This design was run with modified .lib files in place of the original ASAP7 PDK's. Gate delays, capacitances and power were changed (see the excerpt below), so these are not the results of the original ASAP7. The PDK's .lef, .gds and wire RC files are unchanged.

## config.mk

```make
export PLATFORM = asap7
export DESIGN_NAME = id_ex_stage
export DESIGN_NICKNAME = d
export VERILOG_FILES = /design/src/rtl/id_ex_stage.sv
export SDC_FILE = /design/constraint.sdc
export NUM_CORES = 1
export LEC_CHECK = 0
export ABC_AREA = 1
export BC_NLDM_LIB_FILES = /design/modified/asap7sc7p5t_AO_RVT_FF_nldm_211120.lib /design/modified/asap7sc7p5t_INVBUF_RVT_FF_nldm_220122.lib /design/modified/asap7sc7p5t_OA_RVT_FF_nldm_211120.lib /design/modified/asap7sc7p5t_SIMPLE_RVT_FF_nldm_211120.lib /design/modified/asap7sc7p5t_SEQ_RVT_FF_nldm_220123.lib
export CORE_MARGIN = 1
export CORE_UTILIZATION = 60
export CORNER = BC
export DETAILED_ROUTE_END_ITERATION = 7
export DONT_BUFFER_PORTS = 1
export GPL_TIMING_DRIVEN = 0
export PLACE_DENSITY = 0.78
export SLEW_MARGIN = 20
export SYNTH_ARGS = -nofsm -noshare
export SYNTH_HDL_FRONTEND = slang
export SYNTH_SLANG_ARGS = --single-unit
```

## constraint.sdc

```tcl
# times in ps, capacitances in fF
create_clock -name clk -period 1030 [get_ports clk]
set_clock_uncertainty 15 [all_clocks]
set_input_delay 309 -clock clk [delete_from_list [all_inputs] [get_ports clk]]
set_output_delay 309 -clock clk [all_outputs]
set_load 2 [all_outputs]
```

## src/rtl/id_ex_stage.sv

```systemverilog
// ID/EX pipeline register for the RV32I core: captures the decode bundle into EX,
// inserts one bubble per load-use hazard, squashes on EX redirects, and counts both events.
module id_ex_stage #(
  parameter int XLEN  = 32,
  parameter int CNT_W = 16
) (
  input  logic             clk,
  input  logic             reset,
  input  logic             valid_d,
  input  logic             regwrite_d,
  input  logic [1:0]       resultsrc_d,
  input  logic             memwrite_d,
  input  logic             jump_d,
  input  logic             branch_d,
  input  logic [2:0]       alucontrol_d,
  input  logic             alusrc_d,
  input  logic             use_rs1_d,
  input  logic             use_rs2_d,
  input  logic [XLEN-1:0]  rd1_d,
  input  logic [XLEN-1:0]  rd2_d,
  input  logic [XLEN-1:0]  immext_d,
  input  logic [XLEN-1:0]  pc_d,
  input  logic [XLEN-1:0]  pcplus4_d,
  input  logic [4:0]       rs1_d,
  input  logic [4:0]       rs2_d,
  input  logic [4:0]       rd_d,
  input  logic             flush_e,
  output logic             valid_e,
  output logic             regwrite_e,
  output logic [1:0]       resultsrc_e,
  output logic             memwrite_e,
  output logic             jump_e,
  output logic             branch_e,
  output logic [2:0]       alucontrol_e,
  output logic             alusrc_e,
  output logic [XLEN-1:0]  rd1_e,
  output logic [XLEN-1:0]  rd2_e,
  output logic [XLEN-1:0]  immext_e,
  output logic [XLEN-1:0]  pc_e,
  output logic [XLEN-1:0]  pcplus4_e,
  output logic [4:0]       rs1_e,
  output logic [4:0]       rs2_e,
  output logic [4:0]       rd_e,
  output logic             stall_f,
  output logic             stall_d,
  output logic [CNT_W-1:0] bubble_cnt,
  output logic [CNT_W-1:0] flush_cnt
);

  localparam logic [CNT_W-1:0] CNT_MAX = '1;

  logic lu;
  logic load_bubble;

  // Load in EX whose (nonzero) destination is read by the live decode instruction.
  always_comb begin
    lu = valid_e & (resultsrc_e == 2'b01) & (rd_e != 5'd0) & valid_d &
         ((use_rs1_d & (rs1_d == rd_e)) | (use_rs2_d & (rs2_d == rd_e)));
  end

  // Stall contract: while stall_f/stall_d are high, fetch and decode hold their
  // registers, so the same decode bundle is presented again on the next cycle.
  assign load_bubble = lu & ~flush_e & ~reset;
  assign stall_f     = load_bubble;
  assign stall_d     = load_bubble;

  always_ff @(posedge clk) begin
    if (reset || flush_e || lu) begin
      valid_e      <= 1'b0;
      regwrite_e   <= 1'b0;
      resultsrc_e  <= 2'b00;
      memwrite_e   <= 1'b0;
      jump_e       <= 1'b0;
      branch_e     <= 1'b0;
      alucontrol_e <= 3'b000;
      alusrc_e     <= 1'b0;
      rd1_e        <= '0;
      rd2_e        <= '0;
      immext_e     <= '0;
      pc_e         <= '0;
      pcplus4_e    <= '0;
      rs1_e        <= 5'd0;
      rs2_e        <= 5'd0;
      rd_e         <= 5'd0;
    end else begin
      // Architectural side effects are gated by valid; data rides along regardless.
      valid_e      <= valid_d;
      regwrite_e   <= regwrite_d & valid_d;
      resultsrc_e  <= resultsrc_d;
      memwrite_e   <= memwrite_d & valid_d;
      jump_e       <= jump_d & valid_d;
      branch_e     <= branch_d & valid_d;
      alucontrol_e <= alucontrol_d;
      alusrc_e     <= alusrc_d;
      rd1_e        <= rd1_d;
      rd2_e        <= rd2_d;
      immext_e     <= immext_d;
      pc_e         <= pc_d;
      pcplus4_e    <= pcplus4_d;
      rs1_e        <= rs1_d;
      rs2_e        <= rs2_d;
      rd_e         <= rd_d;
    end

    if (reset) begin
      bubble_cnt <= '0;
      flush_cnt  <= '0;
    end else if (flush_e) begin
      if (flush_cnt != CNT_MAX) flush_cnt <= flush_cnt + 1'b1;
    end else if (lu) begin
      if (bubble_cnt != CNT_MAX) bubble_cnt <= bubble_cnt + 1'b1;
    end
  end

endmodule

```

## asap7_excerpts/config.mk

```make
# Some lines of asap7/config.mk
# The design's config.mk overrides what is set with ?=.
export DONT_USE_CELLS          = *x1p*_ASAP7* *xp*_ASAP7*
export DONT_USE_CELLS          += SDF* ICG*
export MIN_ROUTING_LAYER       ?= M2
export MIN_CLK_ROUTING_LAYER   ?= M4
export MAX_ROUTING_LAYER       ?= M7
```

## asap7_excerpts/tech.lef

```lef
# Some lines of asap7/lef/asap7_tech_1x_201209.lef
LAYER M2
  TYPE ROUTING ;
  DIRECTION HORIZONTAL ;
  WIDTH 0.018 ;
  PITCH 0.045 0.036 ;
END M2
LAYER M3
  TYPE ROUTING ;
  DIRECTION VERTICAL ;
  PITCH 0.036 ;
  WIDTH 0.018 ;
END M3
LAYER M4
  TYPE ROUTING ;
  DIRECTION HORIZONTAL ;
  PITCH 0.048 ;
  WIDTH 0.024 ;
END M4
LAYER M5
  TYPE ROUTING ;
  DIRECTION VERTICAL ;
  PITCH 0.048 ;
  WIDTH 0.024 ;
END M5
LAYER M6
  TYPE ROUTING ;
  DIRECTION HORIZONTAL ;
  PITCH 0.064 ;
  WIDTH 0.032 ;
END M6
LAYER M7
  TYPE ROUTING ;
  DIRECTION VERTICAL ;
  PITCH 0.064 ;
  WIDTH 0.032 ;
  TYPE ROUTING ;
  DIRECTION VERTICAL ;
END M7
# Some lines of asap7/lef/asap7sc7p5t_28_R_1x_220121a.lef
SITE asap7sc7p5t
  CLASS CORE ;
  SIZE 0.054 BY 0.270 ;
END asap7sc7p5t
```

## asap7_excerpts/setRC.tcl

```tcl
# Some lines of asap7/setRC.tcl
# kohm/um and fF/um, for estimates until the routed wires are extracted.
set_layer_rc -layer M2 -resistance 4.62311E-02 -capacitance 1.84542E-01
set_layer_rc -layer M3 -resistance 3.63251E-02 -capacitance 1.53955E-01
set_layer_rc -layer M4 -resistance 2.03083E-02 -capacitance 1.89434E-01
set_layer_rc -layer M5 -resistance 1.93005E-02 -capacitance 1.71593E-01
set_layer_rc -layer M6 -resistance 1.18619E-02 -capacitance 1.76146E-01
set_layer_rc -layer M7 -resistance 1.25311E-02 -capacitance 1.47030E-01
set_wire_rc -signal -resistance 3.23151E-02 -capacitance 1.73323E-01
set_wire_rc -clock -resistance 5.13971E-02 -capacitance 1.44549E-01
```

## asap7_excerpts/modified/cells.lib

```liberty
/* Modified .lib (not the original ASAP7 values) */
/* An excerpt, not the whole library; the values are the modified ones that the flow read. Cells:
   for some kinds of gate, the type with the most instances after synthesis of run 1. Some cells of
   the worst setup path after layout of run 1 are included. Some of that path's arcs have their
   delay table, with only the index points near the path's slews and loads. The other tables are
   samples, cut to their first index points. All files have the units and conditions of the first.
   Other cells, attributes and tables are omitted. */
/* /design/modified/asap7sc7p5t_AO_RVT_FF_nldm_211120.lib (modified) */
library (asap7sc7p5t_AO_RVT_FF_nldm_211120) {
  delay_model : table_lookup;
  capacitive_load_unit (1,ff);
  leakage_power_unit : "1pW";
  time_unit : "1ps";
  voltage_unit : "1V";
  input_threshold_pct_fall : 50;
  input_threshold_pct_rise : 50;
  nom_voltage : 0.77;
  output_threshold_pct_fall : 50;
  output_threshold_pct_rise : 50;
  slew_lower_threshold_pct_fall : 10;
  slew_lower_threshold_pct_rise : 10;
  slew_upper_threshold_pct_fall : 90;
  slew_upper_threshold_pct_rise : 90;
  lu_table_template (delay_template_7x7_x1) {
    variable_1 : input_net_transition;
    variable_2 : total_output_net_capacitance;
  }
  cell (AOI21x1_ASAP7_75t_R) {
    area : 0.11664;
    leakage_power () {
      value : 92.9115;
    }
    pin (Y) {
      direction : output;
      function : "(!A1 * !B) + (!A2 * !B)";
      timing () {
        related_pin : "A1";
        timing_sense : negative_unate;
        timing_type : combinational;
        cell_rise (delay_template_7x7_x1) {
          index_1 ("5, 10, 20");
          index_2 ("0.36, 0.72");
          values ( \
            "5.84878, 6.86428", \
            "6.77018, 7.89911", \
            "8.03082, 9.33073" \
          );
        }
      }
    }
    pin (A1) {
      direction : input;
      capacitance : 1.50015;
    }
    pin (A2) {
      direction : input;
      capacitance : 1.31862;
    }
    pin (B) {
      direction : input;
      capacitance : 1.50236;
    }
  }
}
/* /design/modified/asap7sc7p5t_INVBUF_RVT_FF_nldm_220122.lib (modified) */
library (asap7sc7p5t_INVBUF_RVT_FF_nldm_211120) {
  lu_table_template (delay_template_7x7_x1) {
    variable_1 : input_net_transition;
    variable_2 : total_output_net_capacitance;
  }
  power_lut_template (power_template_7x7_x1) {
    variable_1 : input_transition_time;
    variable_2 : total_output_net_capacitance;
  }
  cell (BUFx12f_ASAP7_75t_R) {
    area : 0.26244;
    leakage_power () {
      value : 782.79;
    }
    pin (Y) {
      direction : output;
      function : "A";
    }
    pin (A) {
      direction : input;
      capacitance : 3.17414;
    }
  }
  cell (BUFx2_ASAP7_75t_R) {
    area : 0.0729;
    pin (Y) {
      direction : output;
      function : "A";
      timing () {
        related_pin : "A";
        timing_sense : positive_unate;
        timing_type : combinational;
        cell_fall (delay_template_7x7_x1) {
          index_1 ("10, 20, 40, 80");
          index_2 ("1.44, 2.88");
          values ( \
            "11.5754, 13.2787", \
            "13.9821, 15.6921", \
            "17.6431, 19.4527", \
            "22.7413, 24.6923" \
          );
        }
      }
    }
    pin (A) {
      direction : input;
      capacitance : 0.703991;
    }
  }
  cell (INVx1_ASAP7_75t_R) {
    area : 0.04374;
    leakage_power () {
      value : 51.8598;
    }
    pin (Y) {
      direction : output;
      function : "!A";
      timing () {
        related_pin : "A";
        timing_sense : negative_unate;
        timing_type : combinational;
        cell_fall (delay_template_7x7_x1) {
          index_1 ("10, 20");
          index_2 ("2.88, 5.76, 11.52");
          values ( \
            "15.6902, 24.8049, 43.1329", \
            "19.8153, 29.3239, 47.5209" \
          );
        }
      }
      internal_power () {
        related_pin : "A";
        rise_power (power_template_7x7_x1) {
          index_1 ("5, 10");
          index_2 ("0.72, 1.44, 2.88");
          values ( \
            "0.227926, 0.234743, 0.240336", \
            "0.219454, 0.223557, 0.227709" \
          );
        }
      }
    }
    pin (A) {
      direction : input;
      capacitance : 0.752088;
    }
  }
}
/* /design/modified/asap7sc7p5t_OA_RVT_FF_nldm_211120.lib (modified) */
library (asap7sc7p5t_OA_RVT_FF_nldm_211120) {
  lu_table_template (delay_template_7x7_x1) {
    variable_1 : input_net_transition;
    variable_2 : total_output_net_capacitance;
  }
  cell (OAI21x1_ASAP7_75t_R) {
    area : 0.11664;
    leakage_power () {
      value : 149.267;
    }
    pin (Y) {
      direction : output;
      function : "(!A1 * !A2) + (!B)";
      timing () {
        related_pin : "A1";
        timing_sense : negative_unate;
        timing_type : combinational;
        cell_rise (delay_template_7x7_x1) {
          index_1 ("5, 10, 20");
          index_2 ("0.72, 1.44");
          values ( \
            "6.02304, 7.53663", \
            "7.21232, 8.70217", \
            "9.1971, 11.0399" \
          );
        }
      }
    }
    pin (A1) {
      direction : input;
      capacitance : 1.30117;
    }
    pin (A2) {
      direction : input;
      capacitance : 1.13287;
    }
    pin (B) {
      direction : input;
      capacitance : 1.44783;
    }
  }
}
/* /design/modified/asap7sc7p5t_SIMPLE_RVT_FF_nldm_211120.lib (modified) */
library (asap7sc7p5t_SIMPLE_RVT_FF_nldm_250407) {
  lu_table_template (delay_template_7x7) {
    variable_1 : input_net_transition;
    variable_2 : total_output_net_capacitance;
  }
  power_lut_template (power_template_7x7) {
    variable_1 : input_transition_time;
    variable_2 : total_output_net_capacitance;
  }
  cell (AND2x4_ASAP7_75t_R) {
    area : 0.1458;
    cell_leakage_power : 219.34;
    leakage_power () {
      value : 219.34;
    }
    pin (Y) {
      direction : output;
      function : "(A * B)";
      timing () {
        related_pin : "A";
        timing_sense : positive_unate;
        timing_type : combinational;
        cell_rise (delay_template_7x7) {
          index_1 ("5, 10, 20");
          index_2 ("2.88, 5.76, 11.52");
          values ( \
            "15.1502, 17.8236, 22.4381", \
            "16.1932, 18.8671, 23.4837", \
            "18.0139, 20.7035, 25.3534" \
          );
        }
      }
      internal_power () {
        related_pin : "B";
        rise_power (power_template_7x7) {
          index_1 ("5, 10");
          index_2 ("2.88, 5.76");
          values ( \
            "1.56406, 1.61683", \
            "1.54096, 1.59145" \
          );
        }
      }
    }
    pin (A) {
      direction : input;
      capacitance : 1.2524;
    }
    pin (B) {
      direction : input;
      capacitance : 1.2069;
    }
  }
  cell (NAND2x1_ASAP7_75t_R) {
    area : 0.08748;
    cell_leakage_power : 75.2135;
    leakage_power () {
      value : 75.2135;
    }
    pin (Y) {
      direction : output;
      function : "(!A) + (!B)";
    }
    pin (A) {
      direction : input;
      capacitance : 1.00345;
    }
    pin (B) {
      direction : input;
      capacitance : 1.00491;
    }
  }
  cell (NAND3x1_ASAP7_75t_R) {
    area : 0.16038;
    pin (Y) {
      direction : output;
      function : "(!A) + (!B) + (!C)";
      timing () {
        related_pin : "B";
        timing_sense : negative_unate;
        timing_type : combinational;
        cell_rise (delay_template_7x7) {
          index_1 ("40, 80, 160");
          index_2 ("2.88, 5.76, 11.52");
          values ( \
            "28.8831, 38.0878, 54.865", \
            "39.0486, 50.9374, 70.1123", \
            "53.9773, 69.5774, 94.6778" \
          );
        }
      }
    }
    pin (A) {
      direction : input;
      capacitance : 1.32123;
    }
    pin (B) {
      direction : input;
      capacitance : 1.28522;
    }
    pin (C) {
      direction : input;
      capacitance : 1.24007;
    }
  }
  cell (NOR2x1_ASAP7_75t_R) {
    area : 0.08748;
    cell_leakage_power : 36.2396;
    leakage_power () {
      value : 36.2396;
    }
    pin (Y) {
      direction : output;
      function : "(!A * !B)";
      timing () {
        related_pin : "B";
        timing_sense : negative_unate;
        timing_type : combinational;
        cell_fall (delay_template_7x7) {
          index_1 ("10, 20, 40");
          index_2 ("2.88, 5.76");
          values ( \
            "12.9566, 19.9613", \
            "16.0786, 23.1866", \
            "20.6076, 29.4107" \
          );
        }
      }
    }
    pin (A) {
      direction : input;
      capacitance : 1.50343;
    }
    pin (B) {
      direction : input;
      capacitance : 1.52378;
    }
  }
  cell (OR4x1_ASAP7_75t_R) {
    area : 0.10206;
    cell_leakage_power : 101.069;
    leakage_power () {
      value : 101.069;
    }
    pin (Y) {
      direction : output;
      function : "(A) + (B) + (C) + (D)";
      timing () {
        related_pin : "A";
        timing_sense : positive_unate;
        timing_type : combinational;
        cell_rise (delay_template_7x7) {
          index_1 ("5, 10");
          index_2 ("0.72, 1.44");
          values ( \
            "9.46495, 11.4192", \
            "10.8173, 12.7739" \
          );
        }
      }
    }
    pin (A) {
      direction : input;
      capacitance : 0.722623;
    }
    pin (B) {
      direction : input;
      capacitance : 0.67501;
    }
    pin (C) {
      direction : input;
      capacitance : 0.673567;
    }
    pin (D) {
      direction : input;
      capacitance : 0.693487;
    }
  }
  cell (XOR2x2_ASAP7_75t_R) {
    area : 0.16038;
    cell_leakage_power : 184.532;
    leakage_power () {
      value : 184.532;
    }
    pin (Y) {
      direction : output;
      function : "(A * !B) + (!A * B)";
      timing () {
        related_pin : "A";
        timing_sense : non_unate;
        timing_type : combinational;
        cell_rise (delay_template_7x7) {
          index_1 ("5, 10, 20");
          index_2 ("1.44, 2.88, 5.76");
          values ( \
            "17.8379, 19.8343, 23.2327", \
            "18.971, 20.9705, 24.3683", \
            "20.9416, 22.9428, 26.3427" \
          );
        }
      }
    }
    pin (A) {
      direction : input;
      capacitance : 1.36428;
    }
    pin (B) {
      direction : input;
      capacitance : 1.48198;
    }
  }
}
/* /design/modified/asap7sc7p5t_SEQ_RVT_FF_nldm_220123.lib (modified) */
library (asap7sc7p5t_SEQ_RVT_FF_nldm_220123) {
  lu_table_template (delay_template_7x7) {
    variable_1 : input_net_transition;
    variable_2 : total_output_net_capacitance;
  }
  power_lut_template (passive_power_template_7x1) {
    variable_1 : input_transition_time;
  }
  cell (DFFHQNx1_ASAP7_75t_R) {
    area : 0.2916;
    leakage_power () {
      value : 159.74;
    }
    pin (QN) {
      direction : output;
      function : "IQN";
      timing () {
        related_pin : "CLK";
        timing_sense : non_unate;
        timing_type : rising_edge;
        cell_rise (delay_template_7x7) {
          index_1 ("5, 10, 20");
          index_2 ("0.72, 1.44");
          values ( \
            "27.679, 30.4107", \
            "28.9688, 31.6678", \
            "31.0712, 33.8045" \
          );
        }
      }
    }
    pin (CLK) {
      direction : input;
      capacitance : 0.490689;
      internal_power () {
        when : "(!D * !QN)";
        fall_power (passive_power_template_7x1) {
          index_1 ("5, 10, 20");
          values ( \
            "1.30659, 1.29604, 1.28666" \
          );
        }
      }
    }
    pin (D) {
      direction : input;
      capacitance : 0.584069;
    }
    ff (IQN,IQNN) {
      clocked_on : "CLK";
      next_state : "!D";
    }
  }
}
```

(results with the modified .lib)
After elaboration in Yosys (flattened, before gate mapping)

Cells that the tools add are included.

Reductions and logical operators: 5
Add/sub/neg operators: 2
Eq/ne operators: 5
Bitwise operators: 15

Operators with widths:

| operator                                                         | number |
|---|---|
| 16-bit by 1-bit adder with 16-bit output (second input constant) | 2 |
| 16-bit inequality test (second input constant)                   | 2 |
| 1-bit AND                                                        | 12 |
| 5-bit == test                                                    | 2 |
| 5-bit nonzero test                                               | 1 |
| 3-bit AND reduction                                              | 1 |
| 2-bit by 1-bit == test with 1-bit output (second input constant) | 1 |
| 1-bit logical OR                                                 | 2 |
| 1-bit NOT                                                        | 2 |
| 2-bit AND reduction                                              | 1 |
| 1-bit OR                                                         | 1 |

Input bits: 191
Word-level logic and storage cells: 45
Output and inout port bits: 220
Register bits after elaboration: 218

Logic depth before layout (Yosys ltp)

Gate-level depths: netlist of run 1.

Word-level depth: 7
Depth in mapped cells: 9
Mapped depth without buffers: 9

Worst setup path after synthesis of run 1

No wires, ideal clock.

Kind: input to output
Start: input port flush_e
End: output port stall_f
Slack: 248.0 ps
Data required time: 706.0 ps
Stages on the path: 6
Data arrival time: 458.0 ps
Cells stage by stage: BUFx3 > INVx1 > NAND3x1 > BUFx2 > NOR2x1 > BUFx2

Longest elaborated chain between the ends: 3

Ends and longest elaborated chain:

| item                   | RTL line | RTL |
|---|---|---|
| start: declaration     | 27       | `input logic flush_e,` |
| 1-bit NOT (no line)    | n/a      |  |
| 1-bit AND (2 in a row) | 63       | `assign load_bubble = lu & ~flush_e & ~reset;` |
| end: declaration       | 44       | `output logic stall_f,` |

Every way passes these cells.

Final worst setup path of run 1

Same ends and word-level chain as after synthesis.

Use of the excerpt's cells after synthesis of run 1

Cells by type:

| library cell                  | number | area of all instances (um^2) |
|---|---|---|
| DFFHQNx1                      | 218    | 63.569 |
| INVx1                         | 213    | 9.317 |
| AND2x4                        | 140    | 20.412 |
| NOR2x1                        | 38     | 3.324 |
| OAI21x1                       | 27     | 3.149 |
| NAND2x1                       | 27     | 2.362 |
| AOI21x1                       | 22     | 2.566 |
| XOR2x2                        | 21     | 3.368 |
| NAND3x1                       | 15     | 2.406 |
| BUFx12f                       | 11     | 2.887 |
| BUFx2                         | 10     | 0.729 |
| OR4x1                         | 7      | 0.714 |
| types not in the excerpt (20) | 108    | 11.285 |
| total                         | 857    | 126.088 |

Slew, load and delay along the final worst setup path of run 1

Extracted parasitics: loads include the wires, and delays are computed at the effective capacitance, not at the whole load.

Kind: input to output
Arrival at the input port: 309.0 ps

Arc by arc:

| library cell | arc    | transitions  | input wire delay (ps) | input transition (ps) | fanout | load capacitance (fF) | arc delay (ps) | arrival at the output (ps) |
|---|---|---|---|---|---|---|---|---|
| BUFx3        | A to Y | rise to rise | 0.1                   | 0.2                   | 8      | 9.16                  | 12.6           | 321.7 |
| INVx1        | A to Y | rise to fall | 2.2                   | 19.0                  | 5      | 7.05                  | 32.7           | 356.6 |
| NAND3x1      | B to Y | fall to rise | 0.6                   | 53.8                  | 7      | 9.30                  | 52.1           | 409.2 |
| BUFx2        | A to Y | rise to rise | 2.8                   | 78.2                  | 10     | 13.44                 | 31.7           | 443.7 |
| NOR2x1       | B to Y | rise to fall | 1.7                   | 36.2                  | 2      | 3.15                  | 20.4           | 465.7 |
| BUFx2        | A to Y | fall to fall | 0.3                   | 28.5                  | 1      | 2.19                  | 16.4           | 482.4 |

Data arrival time: 482.6 ps
Data required time: 706.0 ps
Slack: 223.4 ps

(results with the modified .lib)
==> results of run 1 <==
[metal layers]
metal | up-vias | share of wire (%)
M7 | - | 0
M4 | 294 | 19
M3 | 602 | 39
M5 | 4 | 13
M6 | 0 | 0.041
M1 | 2492 | -
M2 | 3070 | 29
[cell usage in the layout, fill, tap and decap left out, types with 6 or more instances in the layout]
master and instances:
DFFHQNx1 218, INVx1 213, AND2x4 140, AND2x2 46
NOR2x1 38, NAND2x1 27, OAI21x1 27, AOI21x1 22
XOR2x2 21, BUFx8 18, BUFx2 16, NAND3x1 15
INVx2 13, BUFx12f 11, AND3x1 8, XNOR2x2 7
OR4x1 7, BUFx6f 6
[worst max-delay path: stages]
cell and delay (ps):
BUFx3 13, INVx1 33, NAND3x1 52, BUFx2 32, NOR2x1 20, BUFx2 16
[area by class of cell]
cell class,instances,area (um2),share of cell area [%]
buffer,32,4.96,3.69
clock buffer,32,4.48,3.33
clock inverter,6,0.671,0.499
inverter,225,10.0,7.46
multi-input combinational,382,47.5,35.4
sequential,218,63.6,47.3
tap,106,3.09,2.30
[final timing paths]
kind	slack, ps	cells after the start	endpoint
hold / removal	21	1	flush_cnt[7]
setup / recovery	223	6	stall_f
hold reg to reg	21	1	flush_cnt[7]
setup reg to reg	811	9	pcplus4_e[19]
[power by group through the flow]
stage                     clock, W  combinational, W  sequential [W]
final                     0.000259         0.0000652        0.000598
after global routing      0.000270         0.0000672        0.000597
after CTS                 0.000261         0.0000658        0.000598
after detailed placement         0         0.0000657        0.000613
after global placement           0         0.0000654        0.000613
after floorplan                  0         0.0000614        0.000612
[flip-flops by register name, summed over array words and instances (netlist names), 2 cells and up]
signal	cells
flush_cnt	16
resultsrc_e	2
rd1_e	32
bubble_cnt	16
immext_e	32
rd_e	5
pc_e	32
pcplus4_e	32
alucontrol_e	3
rs1_e	5
rd2_e	32
rs2_e	5
[synth_stat cells (all sizes together) (2+ instances only)]
cell type,count,area [um2]
AND2,186,24.4
AND3,9,0.904
AOI21,22,2.57
BUF,32,4.96
DFFHQN,218,63.6
INV,225,10.0
NAND2,29,2.65
NAND3,16,2.70
NOR2,40,3.62
OA21,2,0.204
OA31,3,0.656
OAI21,27,3.15
OR2,2,0.175
OR3,2,0.175
OR4,8,0.831
OR5,5,0.583
XNOR2,7,1.12
XOR2,21,3.37
[per-stage QoR]
step	setup WS (ps)	util [%]	hold slack, ps
global placement	227	62.6	20.8
floorplan	248	-	18.7
finish	223	65.1	21.2
detailed placement	227	62.6	21.0
global route	218	65.1	22.8
CTS	227	65.1	21.2
[cell families after synthesis]
group,Yosys count,share of synthesized area [%]
and+or+nand+nor,299,28.8
buffers and inverters,257,11.9
DFF,218,50.4
AOI/OAI and AO/OA,55,5.33
xor gates and xnor gates,28,3.56
==> results.md, run 1 <==
* Status: complete, no violations
* Post-Layout Cell Count at about 1000
* Total global-route track usage at 10.5%
* #FFs+latches synth at 218
* Worst R2R Start: rd_e[4]
* Routability cong. at 0.601
* Initial DRT Pass Iterations at 4
* Setup-failing EPs final at 0
* Clock sinks at about 220
* WL M3 at 954 um
* Seq pwr share at 64.8%
* M4 routed WL at 460 um
* Share of cells above drive strength 1 at 34.6%
* Setup crit start kind: primary input
* Longest Clk Path Bufs at 3
* Hold Path Class: reg -> reg
* Asr flop ratio synth at 0%
* Worst slew pin tran at 78.2 ps
* Wirelength per Cell at 2.45 um
* DRC at 0
* Critical path class: in -> out
* Comb pwr share at ~7.1%
* Worst hold start: flush_cnt[7]
* Hold_buf cts at 0
* Net Sw Frac at ~15%
* Die H at 16.5 um
* Slew HR at between 70% and 80%
* Crit path launch: flush_e
* WL final at 2.46 mm
* M2 wire length at 720 um
* CTS root buf: BUFx4
* Worst skew pair latency at roughly 55 ps
* Total grt overflow at 0
* Max cap viols at 0
* H-tree depth at 1
* Placed inst area at 129 um2
* Sw power at 0.000141 W
* Global-route wire length before repair at 3.52 mm
* Crit share post-route at 78.3%
* DR vias/cell at 6.46
* P_leak at 109 nW
* Clk slew on worst S/H paths at 10 ps
* Detailed Route Iter0 Violations at 95
* Peak VDD IR at 0.00232 V
* Syn avg cell area at 0.147 um2
* Post-route ant nets at 0
* Grt M3 use at 18.3%
* Placed Cells at 963
* Die X-Extent at 16.5 um
* TritonCTS buffer count at 21
* Clk network pwr share at 28.1%
* Detail Placement HPWL at 2.03 mm
* Post-Synthesis Cells at 857
* Required @ worst endpoint at between 700 and 800 ps
* Area Overhead vs Synth at 6.53%
* CTS tree: done
* Vias in the first global route at 6647
* Worst Path Arrival at 483 ps
* M2 global-route usage at between 10% and 20%
* Max-slew violations at 0
* Ys Warns at 1
* Filler cells at 946
* IO Pins at 411
* GR Util M4 at 9.59%
* Pwr/cell area at between 6000 and 7000 nW/um2
* Fin crit period at 807 ps
* Setup crit end kind: primary output
* Post-Syn Area at approximately 130 um2
* GR peak layer: M3
* Highest Clock Rate at 1240 MHz
* Post-CTS resize count at 0
* Full die area at 272 um2
* Setup TNS at 0 ps
* Final Power at 0.000922 W
* Largest net degree at the start of global routing at 16
* Sequential area share after synthesis at 50.4%
* PortBufs at 0
* Syn_nets at 1048
* # Post-CTS Setup Buffers at 0
* # nets final at 1071
* Ant diodes at 0
* Fin area at 134 um2
* Internal cell power at 0.000781 W
* RSZ-0062 raised after global routing: no
* Worst Path Max Fanout at 10
* Main flop type after synthesis: DFFHQNx1
* Hold violation count in the final report at 0
* Core area at 206 um2
* Distinct cells, synth at 32
* Vias at about 6500
* Starting Density at 61.1%
* FP Rows at 53
(Power assumes the default switching activity.)
==> run 2: changes to the inputs <==
--- a/config.mk
+++ b/config.mk
@@ -8,7 +8,7 @@
 export ABC_AREA = 1
 export BC_NLDM_LIB_FILES = /design/modified/asap7sc7p5t_AO_RVT_FF_nldm_211120.lib /design/modified/asap7sc7p5t_INVBUF_RVT_FF_nldm_220122.lib /design/modified/asap7sc7p5t_OA_RVT_FF_nldm_211120.lib /design/modified/asap7sc7p5t_SIMPLE_RVT_FF_nldm_211120.lib /design/modified/asap7sc7p5t_SEQ_RVT_FF_nldm_220123.lib
 export CORE_MARGIN = 1
-export CORE_UTILIZATION = 60
+export CORE_UTILIZATION = 57
 export CORNER = BC
 export DETAILED_ROUTE_END_ITERATION = 7
 export DONT_BUFFER_PORTS = 1
==> constraint.sdc (replaced) <==
# times in ps, capacitances in fF
create_clock -name clk -period 675 [get_ports clk]
set_clock_uncertainty 15 [all_clocks]
set_input_delay 202.5 -clock clk [delete_from_list [all_inputs] [get_ports clk]]
set_output_delay 202.5 -clock clk [all_outputs]
set_load 2 [all_outputs]
(results with the modified .lib)
==> run 2 against run 1 <==
Sequential power grew 53%; final cell count is the same; critical path depth unchanged; sequential share of layout area increased by 0.14 points; first-iteration DRC count decreased by 18%; setup slack worse by 140 ps; combinational power up 53%; die area up 4.6%; global-route usage down 0.35 points; hold slack worse by 0.95 ps; critical endpoint unchanged; largest cell class unchanged.
==> results.md, run 2 (same netlist as run 1, synthesis figures left out) <==
* Clk slew on worst S/H paths at 11 ps
* Total global-route track usage at 10.2%
* Worst hold margin at 20.2 ps
* Worst Path Arrival at 375 ps
* Post-Layout Cell Count at about 1000
* Routability cong. at about 0.6
* # nets final at ~1100
* PortBufs at 0
* Post-CTS resize count at 0
* Peak VDD IR at 0.00317 V
* Full die area at ~280 um2
* H-tree depth at 1
* WL final at around 2.5 mm
* Final Power at 0.00139 W
* Hold violation count in the final report at 0
* Crit share post-route at roughly 88%
* DR vias/cell at 6.43
* Largest net degree at the start of global routing at 16
* Critical-path cell list: BUFx3, INVx1, NAND3x1, BUFx2, NOR2x1, BUFx2
* Worst slew pin tran at 76.2 ps
* Worst Hold Depth at 1
* Final core utilization at 62.1%
* Hold_buf cts at 0
* Commonest non-fill, non-tap cell in the layout: DFFHQNx1
* Worst R2R Start: rd_e[4]
* Total grt overflow at 0
* DRC at 0
* IO Pins at 411
* Setup TNS at 0 ps
* Vias at 6435
* Longest Clk Path Bufs at 3
* Worst Path Max Fanout at 10
* FF-to-FF setup slack at 453 ps
* Area Overhead vs Synth at 6.22%
* Highest Clock Rate at 1690 MHz
* RR Endpoint: alucontrol_e[1]
* Worst path most repeated cell: BUFx2
* Wirelength per Cell at roughly 2.5 um
* Setup crit end kind: primary output
* Detail Placement HPWL at 2.06 mm
* TritonCTS buffer count at 21
* Crit path max-delay cell type: NAND3x1
* # Post-CTS Setup Buffers at 0
* Vias in the first global route at 6561
* Max-slew violations at 0
* Post-route ant nets at 0
* Placed Cells at 965
* Core area at 216 um2
* CTS root buf: BUFx4
* Global-route wire length before repair at approximately 3.6 mm
* Die X-Extent at ~17 um
* Critical path class: in -> out
* Hold Path Class: reg -> reg
* Initial DRT Pass Iterations at 2
* Setup-failing EPs final at 0
* Clock sinks at 218
* Max cap viols at 0
* P_leak at 108 nW
* Fin crit period at 593 ps
* R2R depth at 9
* Ant diodes at 0
* Slew HR at about three quarters
* WHS Endpoint: flush_cnt[3]
* Starting Density at 58.4%
* Status: complete, no violations
* Critical Path Max Stage Delay at approximately 53 ps
* RSZ-0062 raised after global routing: no
* Share of cells above drive strength 1 at between 30% and 40%
* Worst hold start: flush_cnt[3]
* Required @ worst endpoint at 458 ps
* FP Rows at 54
* CTS tree: done
* Setup crit start kind: primary input
* Worst skew pair latency at 56 ps
* Pwr/cell area at ~10000 nW/um2
* Die H at 16.9 um
* Most frequent cells in the layout: 218 x DFFHQNx1, 213 x INVx1, 140 x AND2x4
* Detailed Route Iter0 Violations at 78
* Filler cells at 970
[run 2: layout make-up]
cell class	instances	area, um2	area share, %
multi-input combinational	382	47.5	35.5
buffer	32	4.96	3.70
inverter	225	10.0	7.48
sequential	218	63.6	47.5
clock inverter	9	0.627	0.468
tap	108	3.15	2.35
clock buffer	27	4.07	3.04
[run 2: how the worst max path moves through the flow]
stage / start / to / depth (start not counted)
2_1_floorplan: flush_e / stall_f / 6
3_3_place_gp: flush_e / stall_f / 6
3_5_place_dp: flush_e / stall_f / 6
4_1_cts: flush_e / stall_f / 6
5_1_grt: flush_e / stall_f / 6
6_report: flush_e / stall_f / 6
[run 2: worst max-delay path, delay by kind of cell]
family,cells,cell delay [ps]
buffers and inverters,4,94
and+or+nand+nor,2,73
[run 2: stage by stage]
step	setup slack (ps)	area (um2)
finish	82.2	134
global route	72.8	134
CTS	83.3	134
detailed placement	83.5	129
global placement	82.6	129
floorplan	106	126
[run 2: routing by layer]
metal / vias to the layer above / wire length (um) / part of all wire (%) / track usage (%)
M7: - / 0 / 0 / 0
M6: 8 / 0 / 0 / 0
M5: 8 / 330 / 13 / 7.04
M4: 269 / 505 / 20 / 10.1
M3: 627 / 933 / 38 / 17.1
M2: 3033 / 711 / 29 / 17.0
M1: 2490 / - / - / -
[run 2: where the power goes]
part | switching, W | internal, W
combinational | 0.0000424 | 0.0000570
clock | 0.000167 | 0.000215
sequential | 0.00000726 | 0.000904
total | 0.000217 | 0.00118
==> run 3: changes to the inputs <==
--- a/config.mk
+++ b/config.mk
@@ -7,7 +7,7 @@
 export LEC_CHECK = 0
 export ABC_AREA = 1
 export BC_NLDM_LIB_FILES = /design/modified/asap7sc7p5t_AO_RVT_FF_nldm_211120.lib /design/modified/asap7sc7p5t_INVBUF_RVT_FF_nldm_220122.lib /design/modified/asap7sc7p5t_OA_RVT_FF_nldm_211120.lib /design/modified/asap7sc7p5t_SIMPLE_RVT_FF_nldm_211120.lib /design/modified/asap7sc7p5t_SEQ_RVT_FF_nldm_220123.lib
-export CORE_MARGIN = 1
+export CORE_MARGIN = 1.5
 export CORE_UTILIZATION = 57
 export CORNER = BC
 export DETAILED_ROUTE_END_ITERATION = 7
(results with the modified .lib)
==> run 3 against run 2 <==
Core utilization shrank 0.12 points; sequential share of layout area shrank 0.077 points; cell area grew 0.16%; combinational power grew 0.4%.
==> results.md, run 3 (same netlist as run 1, synthesis figures left out) <==
* Setup crit end kind: primary output
* Worst hold margin at approximately 20 ps
* Post-CTS resize count at 0
* P_leak at 109 nW
* Largest net degree at the start of global routing at 15
* Detailed Route Iter0 Violations at 128
* Filler cells at 965
* Detail Placement HPWL at 2.26 mm
* DR vias/cell at 6.54
* Top delay family on crit path: buffers and inverters
* Worst Path Max Fanout at 10
* FF/Latch Area at 63.6 um2
* Full die area at approximately 320 um2
* Max cap viols at 0
* Clock sinks at 218
* Critical-path cell list: BUFx3, INVx1, NAND3x1, BUFx2, NOR2x1, BUFx2
* Sw power at about 0.00021 W
* DRC at 0
* FP Rows at 54
* Critical Path Max Stage Delay at 54 ps
* Vias in the first global route at 6649
* Clk network pwr share at 28.0%
* WL final at approximately 2.7 mm
* Critical path class: in -> out
* Clk slew on worst S/H paths at between 10 and 15 ps
* Die X-Extent at 17.9 um
* PortBufs at 0
* Die H at 17.9 um
* Status: complete, no violations
* Slew HR at 75.5%
* Worst skew pair latency at 54 ps
* Commonest non-fill, non-tap cell in the layout: DFFHQNx1
* Area Overhead vs Synth at 6.39%
* IO Pins at a little over 400
* Vias at ~6600
* Starting Density at around three fifths
* Peak VDD IR at roughly 0.0034 V
* # nets final at 1071
* Comb pwr share at 7.1%
* Ant diodes at 0
* Hold_buf cts at 0
* TritonCTS buffer count at 21
* Wirelength per Cell at 2.66 um
* Highest Clock Rate at 1680 MHz
* Worst Path Arrival at 378 ps
* Total grt overflow at 0
* RSZ-0062 raised after global routing: no
* Worst slew pin tran at between 70 and 80 ps
* Multi-input logic area at roughly 48 um2
* Setup-failing EPs final at 0
* Crit share post-route at slightly below 90%
* Worst path most repeated cell: BUFx2
* Internal cell power at 0.00119 W
* Setup TNS at 0 ps
* Fin crit period at about 600 ps
* Total global-route track usage at 9.77%
* Post-route ant nets at 0
* Hold Path Class: reg -> reg
* Pwr/cell area at 10500 nW/um2
* Initial DRT Pass Iterations at 4
* CTS root buf: BUFx4
* Crit path max-delay cell type: NAND3x1
* CTS tree: done
* Global-route wire length before repair at roughly 3.9 mm
* Longest Clk Path Bufs at 3
* Max-slew violations at 0
* Most frequent cells in the layout: 218 x DFFHQNx1, 213 x INVx1, 140 x AND2x4
* Share of cells above drive strength 1 at 34.6%
* Routability cong. at ~0.58
* # Post-CTS Setup Buffers at 0
* Required @ worst endpoint at 458 ps
* Seq pwr share at ~65%
* CP bufs+invs at 4
* Hold violation count in the final report at 0
* H-tree depth at 1
* Setup crit start kind: primary input
* Net Sw Frac at 15.1%
* Core area at 217 um2
run 3: changes by cell type in the layout (fill, tap and decap cells not counted):
cell | previous run | this run
BUFx2 | 12 | 15
INVx3 | 5 | 3
INVx4 | 1 | 0
BUFx5 | 4 | 6
run 3: layer usage:
layer  global-route usage, %  wire (um)  vias up
M1                         -          -     2493
M2                      15.9        758     3139
M3                      15.8        972      634
M4                      10.3        551      294
M5                      7.57        385        0
M6                         0          0        0
M7                         0          0        -
run 3: power groups by stage:
stage	clock, W	combinational, W	sequential, W
2_1_floorplan	0	0.0000937	0.000935
6_report	0.000393	0.0000999	0.000912
3_3_place_gp	0	0.000101	0.000935
5_1_grt	0.000411	0.000103	0.000912
4_1_cts	0.000397	0.000101	0.000913
3_5_place_dp	0	0.000101	0.000935
run 3: layout make-up:
cell class	count	area share, %
multi-input combinational	382	35.4
clock buffer	32	3.37
buffer	32	3.70
sequential	218	47.4
inverter	225	7.47
clock inverter	6	0.293
tap	108	2.35
run 3: final timing paths:
kind | startpoint | to | slack, ps | cells after the start
setup / recovery | flush_e | stall_f | 79 | 6
hold / removal | flush_cnt[3] | flush_cnt[3] | 20 | 1
setup reg to reg | rd_e[4] | rd1_e[26] | 454 | 9
hold reg to reg | flush_cnt[3] | flush_cnt[3] | 20 | 1
run 3: per-stage QoR:
step	worst slack (ps)	util (%)	power [W]	area [um2]	instances
after CTS	81.0	62.0	0.00141	134	1003
final	79.2	62.0	0.00140	134	1003
after global placement	81.3	59.7	0.00104	129	965
after detailed placement	81.3	59.7	0.00104	129	965
after global routing	72.0	62.0	0.00143	134	1003
after floorplan	106	-	0.00103	126	857
